## src/rtl/block_sf_48_dematrix_pkg.sv

```systemverilog
// block_sf_48_dematrix_pkg: shared defaults, pairing-FSM encodings and saturation limits
package block_sf_48_dematrix_pkg;

    localparam int WIDTH_DEF     = 18;
    localparam int GAIN_W_DEF    = 4;
    localparam int GAIN_FRAC_DEF = 3;

    localparam int SAT_HI_DEF = (2 ** (WIDTH_DEF - 1)) - 1;
    localparam int SAT_LO_DEF = -(2 ** (WIDTH_DEF - 1));

    typedef enum logic [1:0] {
        WAIT_BOTH = 2'd0,
        HAVE_S    = 2'd1,
        HAVE_D    = 2'd2
    } pair_state_t;

endpackage

```

## src/rtl/sf_scale_sat.sv

```systemverilog
// sf_scale_sat: per-channel gain scaling (floor) and saturation back to the sample width
module sf_scale_sat
    import block_sf_48_dematrix_pkg::*;
#(
    parameter int WIDTH     = WIDTH_DEF,
    parameter int GAIN_W    = GAIN_W_DEF,
    parameter int GAIN_FRAC = GAIN_FRAC_DEF,
    localparam int PW       = WIDTH + GAIN_W + 1,
    localparam int SW       = PW + 1
) (
    input  logic [WIDTH-1:0]  x_i,
    input  logic [GAIN_W-1:0] g_i,
    output logic [PW-1:0]     scaled_o,
    input  logic [SW-1:0]     wide_i,
    output logic [WIDTH-1:0]  sat_o
);

    localparam logic [WIDTH-1:0] SAT_HI = {1'b0, {(WIDTH - 1){1'b1}}};
    localparam logic [WIDTH-1:0] SAT_LO = {1'b1, {(WIDTH - 1){1'b0}}};

    logic signed [PW-1:0] x_ext;
    logic signed [PW-1:0] g_ext;
    logic signed [PW-1:0] prod;
    logic [SW-WIDTH:0]    top_bits;

    // gain is unsigned, so it enters the signed product with a zero guard bit
    assign x_ext    = PW'($signed(x_i));
    assign g_ext    = PW'({1'b0, g_i});
    assign prod     = x_ext * g_ext;
    assign scaled_o = prod >>> GAIN_FRAC;

    // value fits when every bit above the target sign bit repeats the sign
    assign top_bits = wide_i[SW-1:WIDTH-1];
    assign sat_o    = (top_bits == {(SW - WIDTH + 1){wide_i[SW-1]}}) ? wide_i[WIDTH-1:0]
                    : (wide_i[SW-1] ? SAT_LO : SAT_HI);

endmodule

```

## src/rtl/block_sf_48_dematrix.sv

```systemverilog
// block_sf_48_dematrix: pairs L+R / L-R samples and rebuilds saturated LEFT/RIGHT in a 3-stage pipe
module block_sf_48_dematrix
    import block_sf_48_dematrix_pkg::*;
#(
    parameter int WIDTH     = WIDTH_DEF,
    parameter int GAIN_W    = GAIN_W_DEF,
    parameter int GAIN_FRAC = GAIN_FRAC_DEF
) (
    input  logic              clock,
    input  logic              reset,
    input  logic [WIDTH-1:0]  LpR_in,
    input  logic [WIDTH-1:0]  LmR_in,
    input  logic              ready_in_LpR,
    input  logic              ready_in_LmR,
    input  logic [GAIN_W-1:0] Gs,
    input  logic [GAIN_W-1:0] Gd,
    output logic [WIDTH-1:0]  LEFT,
    output logic [WIDTH-1:0]  RIGHT,
    output logic              ready_out,
    output logic              overrun
);

    localparam int PW = WIDTH + GAIN_W + 1;
    localparam int SW = PW + 1;

    pair_state_t state_q, state_d;
    logic [WIDTH-1:0]  held_s_q, held_s_d, held_d_q, held_d_d;
    logic              launch, ovr_set;
    logic              v0_q, v1_q, v2_q;
    logic [WIDTH-1:0]  x_s_q, x_d_q;
    logic [GAIN_W-1:0] g_s_q, g_d_q;
    logic [PW-1:0]     scaled_s, scaled_d, s_s_q, s_d_q;
    logic signed [SW-1:0] sum_w, dif_w;
    logic [SW-1:0]     l_q, r_q;
    logic [WIDTH-1:0]  left_sat, right_sat;
    logic [WIDTH-1:0]  left_q, right_q;
    logic              ready_q, overrun_q;

    // pairing decisions; held samples always track the newest strobe so launch uses them directly
    always_comb begin
        state_d  = state_q;
        launch   = 1'b0;
        ovr_set  = 1'b0;
        held_s_d = ready_in_LpR ? LpR_in : held_s_q;
        held_d_d = ready_in_LmR ? LmR_in : held_d_q;
        case (state_q)
            WAIT_BOTH: begin
                launch  = ready_in_LpR && ready_in_LmR;
                state_d = launch ? WAIT_BOTH
                        : ready_in_LpR ? HAVE_S
                        : ready_in_LmR ? HAVE_D : WAIT_BOTH;
            end
            HAVE_S: begin
                launch  = ready_in_LmR;
                ovr_set = ready_in_LpR;
                state_d = ready_in_LmR ? WAIT_BOTH : HAVE_S;
            end
            HAVE_D: begin
                launch  = ready_in_LpR;
                ovr_set = ready_in_LmR;
                state_d = ready_in_LpR ? WAIT_BOTH : HAVE_D;
            end
            default: state_d = WAIT_BOTH;
        endcase
    end

    // pairing state, held samples and the sticky overrun flag
    always_ff @(posedge clock or negedge reset) begin
        if (!reset) begin
            state_q   <= WAIT_BOTH;
            held_s_q  <= '0;
            held_d_q  <= '0;
            overrun_q <= 1'b0;
        end else begin
            state_q   <= state_d;
            held_s_q  <= held_s_d;
            held_d_q  <= held_d_d;
            overrun_q <= overrun_q | ovr_set;
        end
    end

    // launch register: data pair and both gains captured together
    always_ff @(posedge clock or negedge reset) begin
        if (!reset) begin
            v0_q  <= 1'b0;
            x_s_q <= '0;
            x_d_q <= '0;
            g_s_q <= '0;
            g_d_q <= '0;
        end else begin
            v0_q <= launch;
            if (launch) begin
                x_s_q <= held_s_d;
                x_d_q <= held_d_d;
                g_s_q <= Gs;
                g_d_q <= Gd;
            end
        end
    end

    sf_scale_sat #(.WIDTH(WIDTH), .GAIN_W(GAIN_W), .GAIN_FRAC(GAIN_FRAC)) u_sum (
        .x_i      (x_s_q),
        .g_i      (g_s_q),
        .scaled_o (scaled_s),
        .wide_i   (l_q),
        .sat_o    (left_sat)
    );

    sf_scale_sat #(.WIDTH(WIDTH), .GAIN_W(GAIN_W), .GAIN_FRAC(GAIN_FRAC)) u_dif (
        .x_i      (x_d_q),
        .g_i      (g_d_q),
        .scaled_o (scaled_d),
        .wide_i   (r_q),
        .sat_o    (right_sat)
    );

    // stage 1: scaled sum and difference channels
    always_ff @(posedge clock or negedge reset) begin
        if (!reset) begin
            v1_q  <= 1'b0;
            s_s_q <= '0;
            s_d_q <= '0;
        end else begin
            v1_q <= v0_q;
            if (v0_q) begin
                s_s_q <= scaled_s;
                s_d_q <= scaled_d;
            end
        end
    end

    assign sum_w = SW'($signed(s_s_q)) + SW'($signed(s_d_q));
    assign dif_w = SW'($signed(s_s_q)) - SW'($signed(s_d_q));

    // stage 2: matrix back to left/right with one guard bit, halved with floor
    always_ff @(posedge clock or negedge reset) begin
        if (!reset) begin
            v2_q <= 1'b0;
            l_q  <= '0;
            r_q  <= '0;
        end else begin
            v2_q <= v1_q;
            if (v1_q) begin
                l_q <= sum_w >>> 1;
                r_q <= dif_w >>> 1;
            end
        end
    end

    // stage 3: saturated outputs, held between results
    always_ff @(posedge clock or negedge reset) begin
        if (!reset) begin
            ready_q <= 1'b0;
            left_q  <= '0;
            right_q <= '0;
        end else begin
            ready_q <= v2_q;
            if (v2_q) begin
                left_q  <= left_sat;
                right_q <= right_sat;
            end
        end
    end

    assign LEFT      = left_q;
    assign RIGHT     = right_q;
    assign ready_out = ready_q;
    assign overrun   = overrun_q;

endmodule

```

## config.mk

```make
export PLATFORM = asap7
export DESIGN_NAME = block_sf_48_dematrix
export DESIGN_NICKNAME = d
export VERILOG_FILES = /design/src/rtl/block_sf_48_dematrix_pkg.sv /design/src/rtl/sf_scale_sat.sv /design/src/rtl/block_sf_48_dematrix.sv
export SDC_FILE = /design/constraint.sdc
export NUM_CORES = 1
export LEC_CHECK = 0
export BUFFER_PORTS_ARGS = -buffer_cell BUFx2_ASAP7_75t_R
export CAP_MARGIN = 10
export CORE_AREA = 1 1 22.6 22.8
export CORNER = BC
export DETAILED_ROUTE_END_ITERATION = 10
export DIE_AREA = 0 0 23.6 23.8
export GPL_TIMING_DRIVEN = 0
export PLACE_DENSITY = 0.76
export SLEW_MARGIN = 20
export SYNTH_ARGS = -nofsm -noshare
export SYNTH_HDL_FRONTEND = slang
export SYNTH_SLANG_ARGS = --single-unit
export TNS_END_PERCENT = 50
```

## constraint.sdc

```tcl
# times in ps, capacitances in fF
create_clock -name clock -period 620 [get_ports clock]
set_input_delay 31 -clock clock [delete_from_list [all_inputs] [get_ports clock]]
set_output_delay 31 -clock clock [all_outputs]
set_load 1 [all_outputs]
```

== Yosys cells after proc, flatten, opt, wreduce, memory -nomap -nowiden ==
Index checks and enable logic that the tools add are counted.
Operators by class
  add/sub/neg operators: 2
  multipliers: 2
  divide/modulo/power cells: 0
  magnitude comparators: 0
  eq/ne operators: 4
  shift operators: 0
  mux-type cells: 14
  bitwise logic cells: 1
  reductions and logical operators: 2
Operators with widths (number)
  18-bit 2-to-1 mux: 6
  18-bit by 5-bit multiplier with 23-bit output: 2
  20-bit by 20-bit adder with 21-bit output: 1
  20-bit by 20-bit subtractor with 21-bit output: 1
  6-bit equality test: 2
  2-bit 2-to-1 mux: 4
  2-bit case mux with 3 select lines: 1
  1-bit case mux with 3 select lines: 1
  2-bit by 1-bit equality test with 1-bit output (second input constant): 1
  2-bit equality test (second input constant): 1
  2-bit logical NOT: 1
  1-bit case mux with 2 select lines: 1
  1-bit logical AND: 1
  1-bit 2-to-1 mux: 1
  1-bit bitwise OR: 1
Storage, ports and cells
  bits in registers: 203
  bits in latches: 0
  bits in writable memories: 0
  memory bits (read-only): 0
  output and inout port bits: 38
  memories: 0

== Logic depth before layout (Yosys ltp) ==
Gate-level depths: netlist of run 1.
  depth after elaboration: 4
  gate-level depth with buffers: 18
  gate-level depth less buffers: 17

== Cells and area by module ==
A second synthesis of run 1 with hierarchy kept.
Unflattened totals
  cell total of the unflattened synthesis: 1949
  area total of the unflattened synthesis: 252.132 µm²
By module, submodules not included
  block_sf_48_dematrix: times used 1, cells an instance 1215, area an instance 171.913 µm², sequential area each 81.502 µm²
  sf_scale_sat: times used 2, cells an instance 367, area an instance 40.110 µm², sequential area each 0.000 µm²

== Worst setup path before layout of run 1 ==
Ideal clock, no wire load.
  kind: reg-to-reg
  start: register g_s_q[2]
  end: register s_s_q[14]
  setup time: 5.7 ps
  arrival time: 463.7 ps
  required time: 614.3 ps
  setup slack: 150.6 ps
  cell stages (with the launch flop): 18
  buffers on the path: 3
  period minus slack after synthesis: 469.4 ps
  path through: DFFASRHQNx1 -> BUFx3 -> BUFx2 -> BUFx2 -> OR4x1 -> INVx1 -> FAx1 -> INVx1 -> FAx1 -> AND2x2 -> OR3x1 -> OA211x2 -> OR4x1 -> OA222x2 -> OA31x2 -> MAJx2 -> OA21x2 -> OR3x1
Between the ends
  word-level cells in the longest chain between the ends: 1
Ends and longest elaborated chain
  start: declaration: RTL line block_sf_48_dematrix.sv:31  | logic [GAIN_W-1:0] g_s_q, g_d_q;
  start signal: assignment: RTL line block_sf_48_dematrix.sv:95  | g_s_q <= Gs;
  18-bit by 5-bit multiplier with 23-bit output: RTL line sf_scale_sat.sv:29  | assign prod = x_ext * g_ext;
  end signal: assignment: RTL line block_sf_48_dematrix.sv:126  | s_s_q <= scaled_s;
  end: declaration: RTL line block_sf_48_dematrix.sv:32  | logic [PW-1:0] scaled_s, scaled_d, s_s_q, s_d_q;
Every way passes these cells.
A chain may end at the register's enable or synchronous reset.

== Worst setup path after layout of run 1 ==
  start: register g_d_q[1]
  end: register s_d_q[14]
Between the ends
  word-level cells in the longest chain between the ends: 1
Ends and longest elaborated chain
  start: declaration: RTL line block_sf_48_dematrix.sv:31
  start signal: assignment: RTL line block_sf_48_dematrix.sv:96  | g_d_q <= Gd;
  18-bit by 5-bit multiplier with 23-bit output: RTL line sf_scale_sat.sv:29
  end signal: assignment: RTL line block_sf_48_dematrix.sv:127  | s_d_q <= scaled_d;
  end: declaration: RTL line block_sf_48_dematrix.sv:32
Every way passes these cells.

==> results of run 1 <==
[flip-flops by register name, summed over array words and instances, names as in the netlist]
register / count
g_s_q: 4
s_d_q: 19
r_q: 20
s_s_q: 19
x_s_q: 18
v2_q: 1
v0_q: 1
state_q: 2
LEFT: 18
v1_q: 1
held_s_q: 18
ready_out: 1
l_q: 20
x_d_q: 18
RIGHT: 18
held_d_q: 18
g_d_q: 4
overrun: 1
[routing by layer]
| layer | share of wire | wire length, um | vias to the layer above |
|---|---|---|---|
| M1 | - | - | 5769 |
| M5 | 0.014 | 56 | 0 |
| M7 | 0 | 0 | - |
| M6 | 0 | 0 | 0 |
| M4 | 0.066 | 262 | 39 |
| M3 | 0.54 | 2160 | 555 |
| M2 | 0.38 | 1500 | 8367 |
[power by group]
| group | switching, uW | total (uW) | internal, uW |
|---|---|---|---|
| sequential | 138 | 860 | 721 |
| clock | 180 | 380 | 199 |
| combinational | 1220 | 2670 | 1450 |
[cell families (layout without fill, tap and decap cells)]
family	count (synthesis)	count (layout)	synth area share
other cells	1	201	0.000194
compound gates	374	374	0.177
flops	201	201	0.338
buf+inv	280	483	0.0694
simple gates	518	518	0.204
fa+ha+maj	129	129	0.0970
xor+xnor	162	162	0.115
[metrics by stage]
stage / setup slack, ps / hold WS [ps] / area (um2) / cells / utilization
after CTS: 106 / 1.90 / 258 / 2228 / 0.553
after floorplan: 151 / 14.1 / 234 / 1865 / -
final: 108 / 4.68 / 258 / 2228 / 0.553
after global routing: 87.5 / 0.249 / 258 / 2228 / 0.553
after global placement: 117 / 40.3 / 245 / 2110 / 0.527
after detailed placement: 110 / 41.2 / 246 / 2112 / 0.528
[layout by cell type (no fill, tap or decap), types with 19 or more instances in the layout]
cell / count
MAJx2: 61
NOR2x1: 173
FAx1: 68
AO21x1: 96
DFFASRHQNx1: 201
NAND2x1: 123
OA21x2: 171
AND2x2: 49
OR2x2: 87
AND3x1: 19
BUFx2: 288
OAI21x1: 57
OR3x1: 42
TIEHIx1: 201
INVx1: 168
XOR2x2: 53
XNOR2x2: 107
[cell type report]
type / instances / area, um2
fillers: 2298 / 208
multi-input cells: 1183 / 134
flip-flops and latches: 201 / 76.2
repair buffers: 182 / 13.8
tie cells: 201 / 8.79
plain buffers: 112 / 8.31
inverters: 168 / 7.35
well taps: 160 / 4.67
clock buffers: 16 / 4.27
clock inverters: 5 / 0.554
[how the worst max path moves through the flow]
stage	endpoint	slack, ps	cells past startpoint	from
final	s_d_q[14]$_DFFE_PN0P_	108	15	g_d_q[1]$_DFFE_PN0P_
after global routing	s_d_q[14]$_DFFE_PN0P_	87	15	g_d_q[1]$_DFFE_PN0P_
after CTS	s_d_q[16]$_DFFE_PN0P_	106	15	g_d_q[1]$_DFFE_PN0P_
after detailed placement	s_d_q[16]$_DFFE_PN0P_	110	15	g_d_q[1]$_DFFE_PN0P_
after global placement	s_d_q[16]$_DFFE_PN0P_	117	15	g_d_q[1]$_DFFE_PN0P_
after floorplan	s_s_q[14]$_DFFE_PN0P_	151	17	g_s_q[2]$_DFFE_PN0P_
[worst max-delay path, delay by kind of cell, from the launching register on]
kind,cells,cell delay [ps]
fa+ha+maj,4,185
simple gates,1,20
buf+inv,4,110
compound gates,5,103
flops,1,52
xor+xnor,1,20
==> results_dict.tcl, run 1 <==
set metrics [dict create \
    status "finished, final reports clean" \
    yosys-top-cells-count "DFFASRHQNx1 (201), NOR2x1 (173), OA21x2 (171)" \
    cpMaxStageDelayCell "FAx1" \
    worstSetupPathType "reg2reg" \
    worst_r2r_endpoint "s_d_q[14]$_DFFE_PN0P_" \
    rows 80 \
    grt_first_pass_wirelength_um 6690 \
    hold_violations 0 \
    final.setup_skew_ps 5.75 \
    drv_cap 0 \
    vias_per_cell 6.61 \
    cts_buffer_depth 3 \
    h-tree-depth 1 \
    hp-start "ready_in_LpR" \
    total_power_uw 3910 \
    initial_core_util 0.485 \
    vias 14700 \
    grt_overflow 0 \
    grt.m2_usage 0.200 \
    insertion_delay_ps 63 \
    yosysWarnings 1 \
    crit_fanout 10 \
    nets 2178 \
    die_area_um2 562 \
    hold-path-cell-count 5 \
    final_antenna_net_count 0 \
    drive_gt1_frac 0.419 \
    cts-resized-gates 0 \
    rsz0062_at_grt "no" \
    syn_to_final_growth_pct 14.2 \
    max_freq_mhz 1950 \
    synthFlopType "DFFASRHQNx1" \
    die-width_um 23.6 \
    io_buffers 85 \
    slew_headroom 0.633 \
    synth_cells 1665 \
    gr-usage-m4 0.0160 \
    synth_top_area_frac 0.338 \
    numCtsBuffers 13 \
    cp-end-kind "register" \
    post-dp-hpwl_um 3210 \
    clock_sinks 201 \
    r2r_cells 15 \
    ys_ff_latch 201 \
    r2r-start "g_d_q[1]$_DFFE_PN0P_" \
    fin_crit_sh 0.826 \
    startpoint_type "register" \
    vdd.ir_drop.worst_v 0.00792 \
    synth_area_um2 226 \
    postCtsSetupBuffers 0 \
    worst_pin_slew_ps 117 \
    hp-class "in2reg" \
    crit_arrival_ps 558 \
    dr.pass1.iters 3 \
    yosysTopAreaCell "DFFASRHQNx1" \
    yosysMostFrequentCell "DFFASRHQNx1" \
    min_period_ps 512 \
    root_buffer "BUFx8" \
    syn_area_per_cell_um2 0.135 \
    power.density_mw_per_mm2 15200 \
    num_io_pins 86 \
    drv_slew 0 \
    hold-path-endpoint "state_q[0]$_DFF_PN0_" \
    p_leak_uw 0.151 \
    setup_viol 0 \
    slowest_delay_ps 88 \
    crit_top_cell "BUFx2" \
    synthArstFlopShare 1.00 \
    yosysSeqAreaShare 0.338 \
    yosysUniqueCellTypes 41 \
    drtIter0Drc 261 \
    crit_required_ps 666 \
    die_height_um 23.8 \
    grt_usage 0.0874 \
    reg2reg_slack_ps 108 \
    use_m3 0.197 \
    postCtsHoldBufs 95 \
    top_usage_layer "M2" \
    routedWlPerCell_um 1.79 \
    grt_start_max_net_pins 80 \
    gp_congestion 0.566 \
    tns_ps 0 \
    fp.coreArea_um2 465 \
    n_antenna_cell 0 \
    synth.area.top_cells "DFFASRHQNx1 (34%), OA21x2 (7.7%), XNOR2x2 (7.6%)" \
    crit_chain "BUFx2, BUFx2, BUFx2, NOR2x1, FAx1, INVx1, FAx1, MAJx2, MAJx2, AO21x1, OA211x2, OA211x2, OA21x2, XNOR2x2, OA21x2" \
    wl_um 3980 \
    drc 0 \
    cts_tree "done" \
    clkTransAtPathRegs_ps 16 \
    grt_pass1_vias 14100 \
]
Note: power is estimated with default switching activity, not from simulation.
==> run 2, diff against run 1 <==
--- a/config.mk
+++ b/config.mk
@@ -5,14 +5,15 @@
 export SDC_FILE = /design/constraint.sdc
 export NUM_CORES = 1
 export LEC_CHECK = 0
+export ABC_AREA = 1
 export BUFFER_PORTS_ARGS = -buffer_cell BUFx2_ASAP7_75t_R
 export CAP_MARGIN = 10
-export CORE_AREA = 1 1 22.6 22.8
+export CORE_AREA = 1 1 22.5 22.7
 export CORNER = BC
 export DETAILED_ROUTE_END_ITERATION = 10
-export DIE_AREA = 0 0 23.6 23.8
+export DIE_AREA = 0 0 23.5 23.7
 export GPL_TIMING_DRIVEN = 0
-export PLACE_DENSITY = 0.76
+export PLACE_DENSITY = 0.78
 export SLEW_MARGIN = 20
 export SYNTH_ARGS = -nofsm -noshare
 export SYNTH_HDL_FRONTEND = slang
==> constraint.sdc (replaced) <==
# times in ps, capacitances in fF
create_clock -name clock -period 470 [get_ports clock]
set_input_delay 23.5 -clock clock [delete_from_list [all_inputs] [get_ports clock]]
set_output_delay 23.5 -clock clock [all_outputs]
set_load 1 [all_outputs]
==> run 2 against run 1 <==
  * Maximum frequency up 13%
  * Non-clock buffer count up 25
  * Sequential power up 26%
  * Worst setup slack worse by 90 ps
  * Register-to-register slack worse by 90 ps
  * Global-route usage down 0.071 points
  * Synthesized cell count up 4.6%
  * Count of clock-buffer cells in the layout down 2
  * Highest routed layer unchanged
==> results_dict.tcl, run 2 <==
set metrics [dict create \
    setup_viol 0 \
    yosys-top-cells-count "NOR2x1 (354), AO21x1 (259), INVx1 (241)" \
    most-common-layout-cells "NOR2x1 (354), BUFx2 (307), AO21x1 (259), INVx1 (241)" \
    grt_first_pass_wirelength_um 6620 \
    synthFlopType "DFFASRHQNx1" \
    grt_pass1_vias 14200 \
    final-instance-count-excl-fill 2349 \
    crit_chain "BUFx2, NOR2x1, XOR2x2, XOR2x2, FAx1, INVx1, FAx1, OR3x1, NAND2x1, AO21x1, AO21x1, AOI21x1, NOR2x1, OA21x2, OAI21x1, NAND2x1" \
    cp-end-kind "register" \
    die-width_um 23.5 \
    nFillCells 2267 \
    max_freq_mhz 2210 \
    worst_r2r_endpoint "s_s_q[13]$_DFFE_PN0P_" \
    yosysTopAreaCell "DFFASRHQNx1" \
    syn_area_per_cell_um2 0.129 \
    gp_congestion 0.573 \
    routedWlPerCell_um 1.66 \
    crit_required_ps 515 \
    cts_buffer_depth 3 \
    rows 80 \
    startpoint_type "register" \
    status "finished, final reports clean" \
    drv_slew 0 \
    numCtsBuffers 13 \
    worstPathBufferInverterCount 2 \
    final_common_cell "NOR2x1" \
    crit_fanout 19 \
    synth.area.top_cells "DFFASRHQNx1 (34%), NOR2x1 (14%), AO21x1 (10%)" \
    synth_cells 1741 \
    slew_headroom 0.347 \
    nets 2299 \
    hp-class "in2async" \
    hold_violations 0 \
    dr.pass1.iters 4 \
    largestRegisters "l_q x20, r_q x20" \
    grt_start_max_net_pins 75 \
    seq_area_um2 76.2 \
    grt_usage 0.0867 \
    insertion_delay_ps 64 \
    drtIter0Drc 335 \
    io_buffers 85 \
    synth_area_um2 224 \
    p_leak_uw 0.143 \
    drc 0 \
    final.setup_skew_ps 6.66 \
    yosysUniqueCellTypes 44 \
    worst_pin_slew_ps 209 \
    place_inst 2189 \
    ys_ff_latch 201 \
    vias 14900 \
    synth_top_area_frac 0.340 \
    tns_ps 0 \
    vdd.ir_drop.worst_v 0.00937 \
    synthArstFlopShare 1.00 \
    h-tree-depth 1 \
    cpMaxStageDelayCell "FAx1" \
    fp.coreArea_um2 463 \
    cts_tree "done" \
    vias_per_cell 6.33 \
    worstSetupStartpoint "g_s_q[2]$_DFFE_PN0P_" \
    final_antenna_net_count 0 \
    n_antenna_cell 0 \
    multi_input_area_um2 130 \
    r2r_cells 16 \
    clkTransAtPathRegs_ps 14 \
    slowest_delay_ps 59 \
    initial_core_util 0.483 \
    root_buffer "BUFx8" \
    yosysSeqAreaShare 0.340 \
    yosysWarnings 1 \
    min_period_ps 452 \
    wl_um 3910 \
    r2r-start "g_s_q[2]$_DFFE_PN0P_" \
    clock_sinks 201 \
    die_area_um2 557 \
    num_io_pins 86 \
    worstSetupPathType "reg2reg" \
    crit_arrival_ps 497 \
    yosysMostFrequentCell "NOR2x1" \
    die_height_um 23.7 \
    drv_cap 0 \
    grt_overflow 0 \
    drive_gt1_frac 0.304 \
    fin_crit_sh 0.962 \
    reg2reg_slack_ps 18 \
    critical_path.top_delay_family "adder cells" \
    post-dp-hpwl_um 3170 \
    power.density_mw_per_mm2 16900 \
    syn_to_final_growth_pct 16.0 \
    rsz0062_at_grt "no" \
]
==> run 2: where the power goes <==
group | switching, uW | internal (uW) | leakage, uW
Clock | 245 | 246 | 0.00455
Sequential | 175 | 905 | 0.0233
Combinational | 1450 | 1370 | 0.115
==> run 2: metrics by stage <==
stage | cell area, um2 | total power [uW] | setup WS [ps] | hold slack (ps) | util
after global placement | 243 | 3850 | 21.3 | 38.6 | 0.526
after floorplan | 233 | 3560 | 51.9 | 6.60 | -
after CTS | 260 | 4400 | 10.5 | 0.459 | 0.561
final | 260 | 4390 | 18.0 | 1.22 | 0.561
after detailed placement | 244 | 3880 | 16.4 | 30.9 | 0.528
after global routing | 260 | 4560 | 1.20 | 0.812 | 0.561
==> run 2: repair_timing <==
action,4_1_cts,5_1_grt
setup endpoints to repair,0,2
hold endpoints to repair,238,0
setup buffers,0,1
gates resized for setup,0,1
hold buffers,139,0
==> run 2: cell type report <==
type | instances | area share
buffer | 91 | 0.0266
clock buffer | 14 | 0.0150
clock inverter | 7 | 0.00460
inverter | 245 | 0.0417
multi-input combinational | 1202 | 0.500
sequential | 201 | 0.293
tap | 160 | 0.0180
tie | 201 | 0.0338
timing repair buffer | 228 | 0.0671
==> run 2: cells by family after synthesis <==
family                   count (synthesis)  share of synthesized area
XOR/XNOR                               145                      0.105
AND/OR/NAND/NOR                        564                      0.226
buffers and inverters                  337                     0.0795
other                                    1                   0.000195
adder cells (fa/ha/maj)                 76                     0.0667
AO/OA/AOI/OAI                          417                      0.183
flip-flops                             201                      0.340
==> run 2: worst max path at each step <==
| stage | end | depth (start not counted) | slack [ps] |
|---|---|---|---|
| after floorplan | s_d_q[13]$_DFFE_PN0P_ | 18 | 52 |
| after global placement | s_d_q[13]$_DFFE_PN0P_ | 18 | 21 |
| after detailed placement | s_d_q[13]$_DFFE_PN0P_ | 18 | 16 |
| after CTS | s_d_q[13]$_DFFE_PN0P_ | 18 | 11 |
| after global routing | s_s_q[13]$_DFFE_PN0P_ | 16 | 1 |
| final | s_s_q[13]$_DFFE_PN0P_ | 16 | 18 |
==> run 2: worst min-delay path, delay by kind of cell <==
family / cells / cell delay [ps]
buffers and inverters: 4 / 64
==> run 2: routing by layer <==
metal	routed length, um	track usage	share of wire	vias up
M1	-	-	-	5923
M2	1470	0.196	0.37	8256
M3	2100	0.196	0.54	643
M4	277	0.0159	0.071	43
M5	61	0.0102	0.016	0
M6	0	0	0	0
M7	0	0	0	-
==> run 3, diff against run 2 <==
--- a/config.mk
+++ b/config.mk
@@ -10,10 +10,11 @@
 export CAP_MARGIN = 10
 export CORE_AREA = 1 1 22.5 22.7
 export CORNER = BC
+export CTS_CLUSTER_SIZE = 16
 export DETAILED_ROUTE_END_ITERATION = 10
 export DIE_AREA = 0 0 23.5 23.7
 export GPL_TIMING_DRIVEN = 0
-export PLACE_DENSITY = 0.78
+export PLACE_DENSITY = 0.7
 export SLEW_MARGIN = 20
 export SYNTH_ARGS = -nofsm -noshare
 export SYNTH_HDL_FRONTEND = slang
==> run 3 against run 2 <==
  * Die area unchanged
  * Count of clock-buffer cells in the layout up 4
  * Worst hold slack improved by 5.6 ps
  * Wire length shrank 0.38%
  * Maximum frequency grew 2.0%
  * Combinational power about the same
  * Clock skew decreased by 0.64 ps
  * Sequential share of layout area about the same
  * Via count decreased by 1.7%
  * Power up 1.0%
  * Worst setup slack gained 8.9 ps
  * Design area about the same
  * Largest cell class unchanged
  * Highest routed layer unchanged
==> results_dict.tcl, run 3 (synthesized netlist as in run 2, its figures left out) <==
set metrics [dict create \
    status "finished, final reports clean" \
    worstSetupPathType "reg2reg" \
    rows 80 \
    nets 2301 \
    worst_pin_slew_ps 238 \
    slowest_delay_ps 51 \
    crit_required_ps 519 \
    r2r_cells 19 \
    r2r-start "g_s_q[2]$_DFFE_PN0P_" \
    final.setup_skew_ps 6.02 \
    vias_per_cell 6.23 \
    clkTransAtPathRegs_ps 11 \
    grt_overflow 0 \
    clock_sinks 201 \
    fp.coreArea_um2 463 \
    die_height_um 23.7 \
    io_buffers 85 \
    startpoint_type "register" \
    cp-end-kind "register" \
    crit_top_cell "NAND2x1" \
    tns_ps 0 \
    grt_pass1_vias 14000 \
    endpoint "s_s_q[13]$_DFFE_PN0P_" \
    largestRegisters "l_q x20, r_q x20" \
    power.density_mw_per_mm2 17100 \
    vdd.ir_drop.worst_v 0.00899 \
    drtIter0Drc 284 \
    max_freq_mhz 2260 \
    crit_chain "BUFx2, BUFx3, NOR2x1, XOR2x2, FAx1, INVx1, FAx1, INVx1, NAND2x1, NAND2x1, OR3x1, NAND2x1, AO21x1, AO21x1, AOI21x1, NOR2x1, OA21x2, OAI21x1, NAND2x1" \
    drv_slew 0 \
    h-tree-depth 1 \
    initial_core_util 0.483 \
    hp-class "in2reg" \
    post-dp-hpwl_um 3170 \
    num_io_pins 86 \
    worstSetupStartpoint "g_s_q[2]$_DFFE_PN0P_" \
    die-width_um 23.5 \
    gp_congestion 0.596 \
    p_leak_uw 0.143 \
    fin_crit_sh 0.943 \
    drc 0 \
    nFillCells 2394 \
    insertion_delay_ps 65 \
    whs_ps 6.78 \
    min_period_ps 443 \
    slew_headroom 0.256 \
    numCtsBuffers 16 \
    grt_first_pass_wirelength_um 6590 \
    drv_cap 0 \
    crit_arrival_ps 492 \
    cts_buffer_depth 3 \
    n_antenna_cell 0 \
    syn_to_final_growth_pct 16.0 \
    dr.pass1.iters 4 \
    reg2reg_slack_ps 27 \
    drive_gt1_frac 0.303 \
    wl_um 3890 \
    rsz0062_at_grt "no" \
    routedWlPerCell_um 1.66 \
    grt_usage 0.0862 \
    cts_tree "done" \
    grt_start_max_net_pins 75 \
    root_buffer "BUFx8" \
    die_area_um2 557 \
    multi_input_area_um2 130 \
    seq_area_um2 76.2 \
    setup_viol 0 \
    cpMaxStageDelayCell "DFFASRHQNx1" \
    final_antenna_net_count 0 \
    worst_r2r_endpoint "s_s_q[13]$_DFFE_PN0P_" \
    crit_fanout 10 \
    vias 14600 \
    most-common-layout-cells "NOR2x1 (354), BUFx2 (308), AO21x1 (259), INVx1 (241)" \
    final_common_cell "NOR2x1" \
    hold_violations 0 \
]
==> run 3: cell types whose count changed in the layout (fill, tap and decap cells not counted), sizes merged <==
cell     change
CKINVDC      -2
BUF          +3
INV          -4
==> run 3: worst min path at each step <==
stage	from	endpoint	depth (start not counted)
2_1_floorplan	reset	LEFT[0]$_DFFE_PN0P_	0
3_3_place_gp	r_q[1]$_DFFE_PN0P_	r_q[1]$_DFFE_PN0P_	1
5_1_grt	ready_in_LpR	state_q[1]$_DFF_PN0_	5
3_5_place_dp	reset	held_d_q[1]$_DFF_PN0_	1
4_1_cts	ready_in_LpR	state_q[1]$_DFF_PN0_	5
6_report	ready_in_LmR	state_q[0]$_DFF_PN0_	5
==> run 3: cell type report <==
class,count,share of cell area
Tap cell,160,0.0180
Inverter,245,0.0417
Tie cell,201,0.0339
Sequential cell,201,0.293
Clock inverter,1,0.000281
Multi-Input combinational cell,1202,0.500
Clock buffer,18,0.0202
Timing Repair Buffer,227,0.0658
Buffer,91,0.0266
==> run 3: metal layers <==
| layer | wire (um) | track usage |
|---|---|---|
| M6 | 0 | 0 |
| M7 | 0 | 0 |
| M5 | 62 | 0.0120 |
| M3 | 2080 | 0.195 |
| M2 | 1500 | 0.195 |
| M4 | 246 | 0.0147 |
==> run 3: repair_timing <==
action,4_1_cts,5_1_grt
endpoints found under the setup margin,0,3
gates resized for setup,0,1
setup buffers,0,0
endpoints found under the hold margin,146,0
hold buffers,140,0
==> run 3: report_power, final <==
part,internal [uW],leakage (uW),switching (uW),total (uW)
clock,315,0.00530,232,547
sequential,907,0.0233,172,1080
combinational,1370,0.115,1440,2810
==> run 3: worst max-delay path: cells and delay by family, from the launching register on <==
kind,cells,cell delay (ps)
AND/OR/NAND/NOR,7,104
AO/OA/AOI/OAI,5,77
flip-flops,1,51
XOR/XNOR,1,29
adder cells (fa/ha/maj),2,72
buffers and inverters,4,89
==> run 3: stage by stage <==
stage           util  std cells  area [um2]  total power [uW]  worst slack, ps
2_1_floorplan      -       1941         233              3560             51.9
3_3_place_gp   0.526       2186         243              3860             18.3
3_5_place_dp   0.527       2188         244              3890             15.2
4_1_cts        0.561       2347         260              4460             11.6
5_1_grt        0.561       2346         260              4610             6.96
6_report       0.561       2346         260              4430             26.9
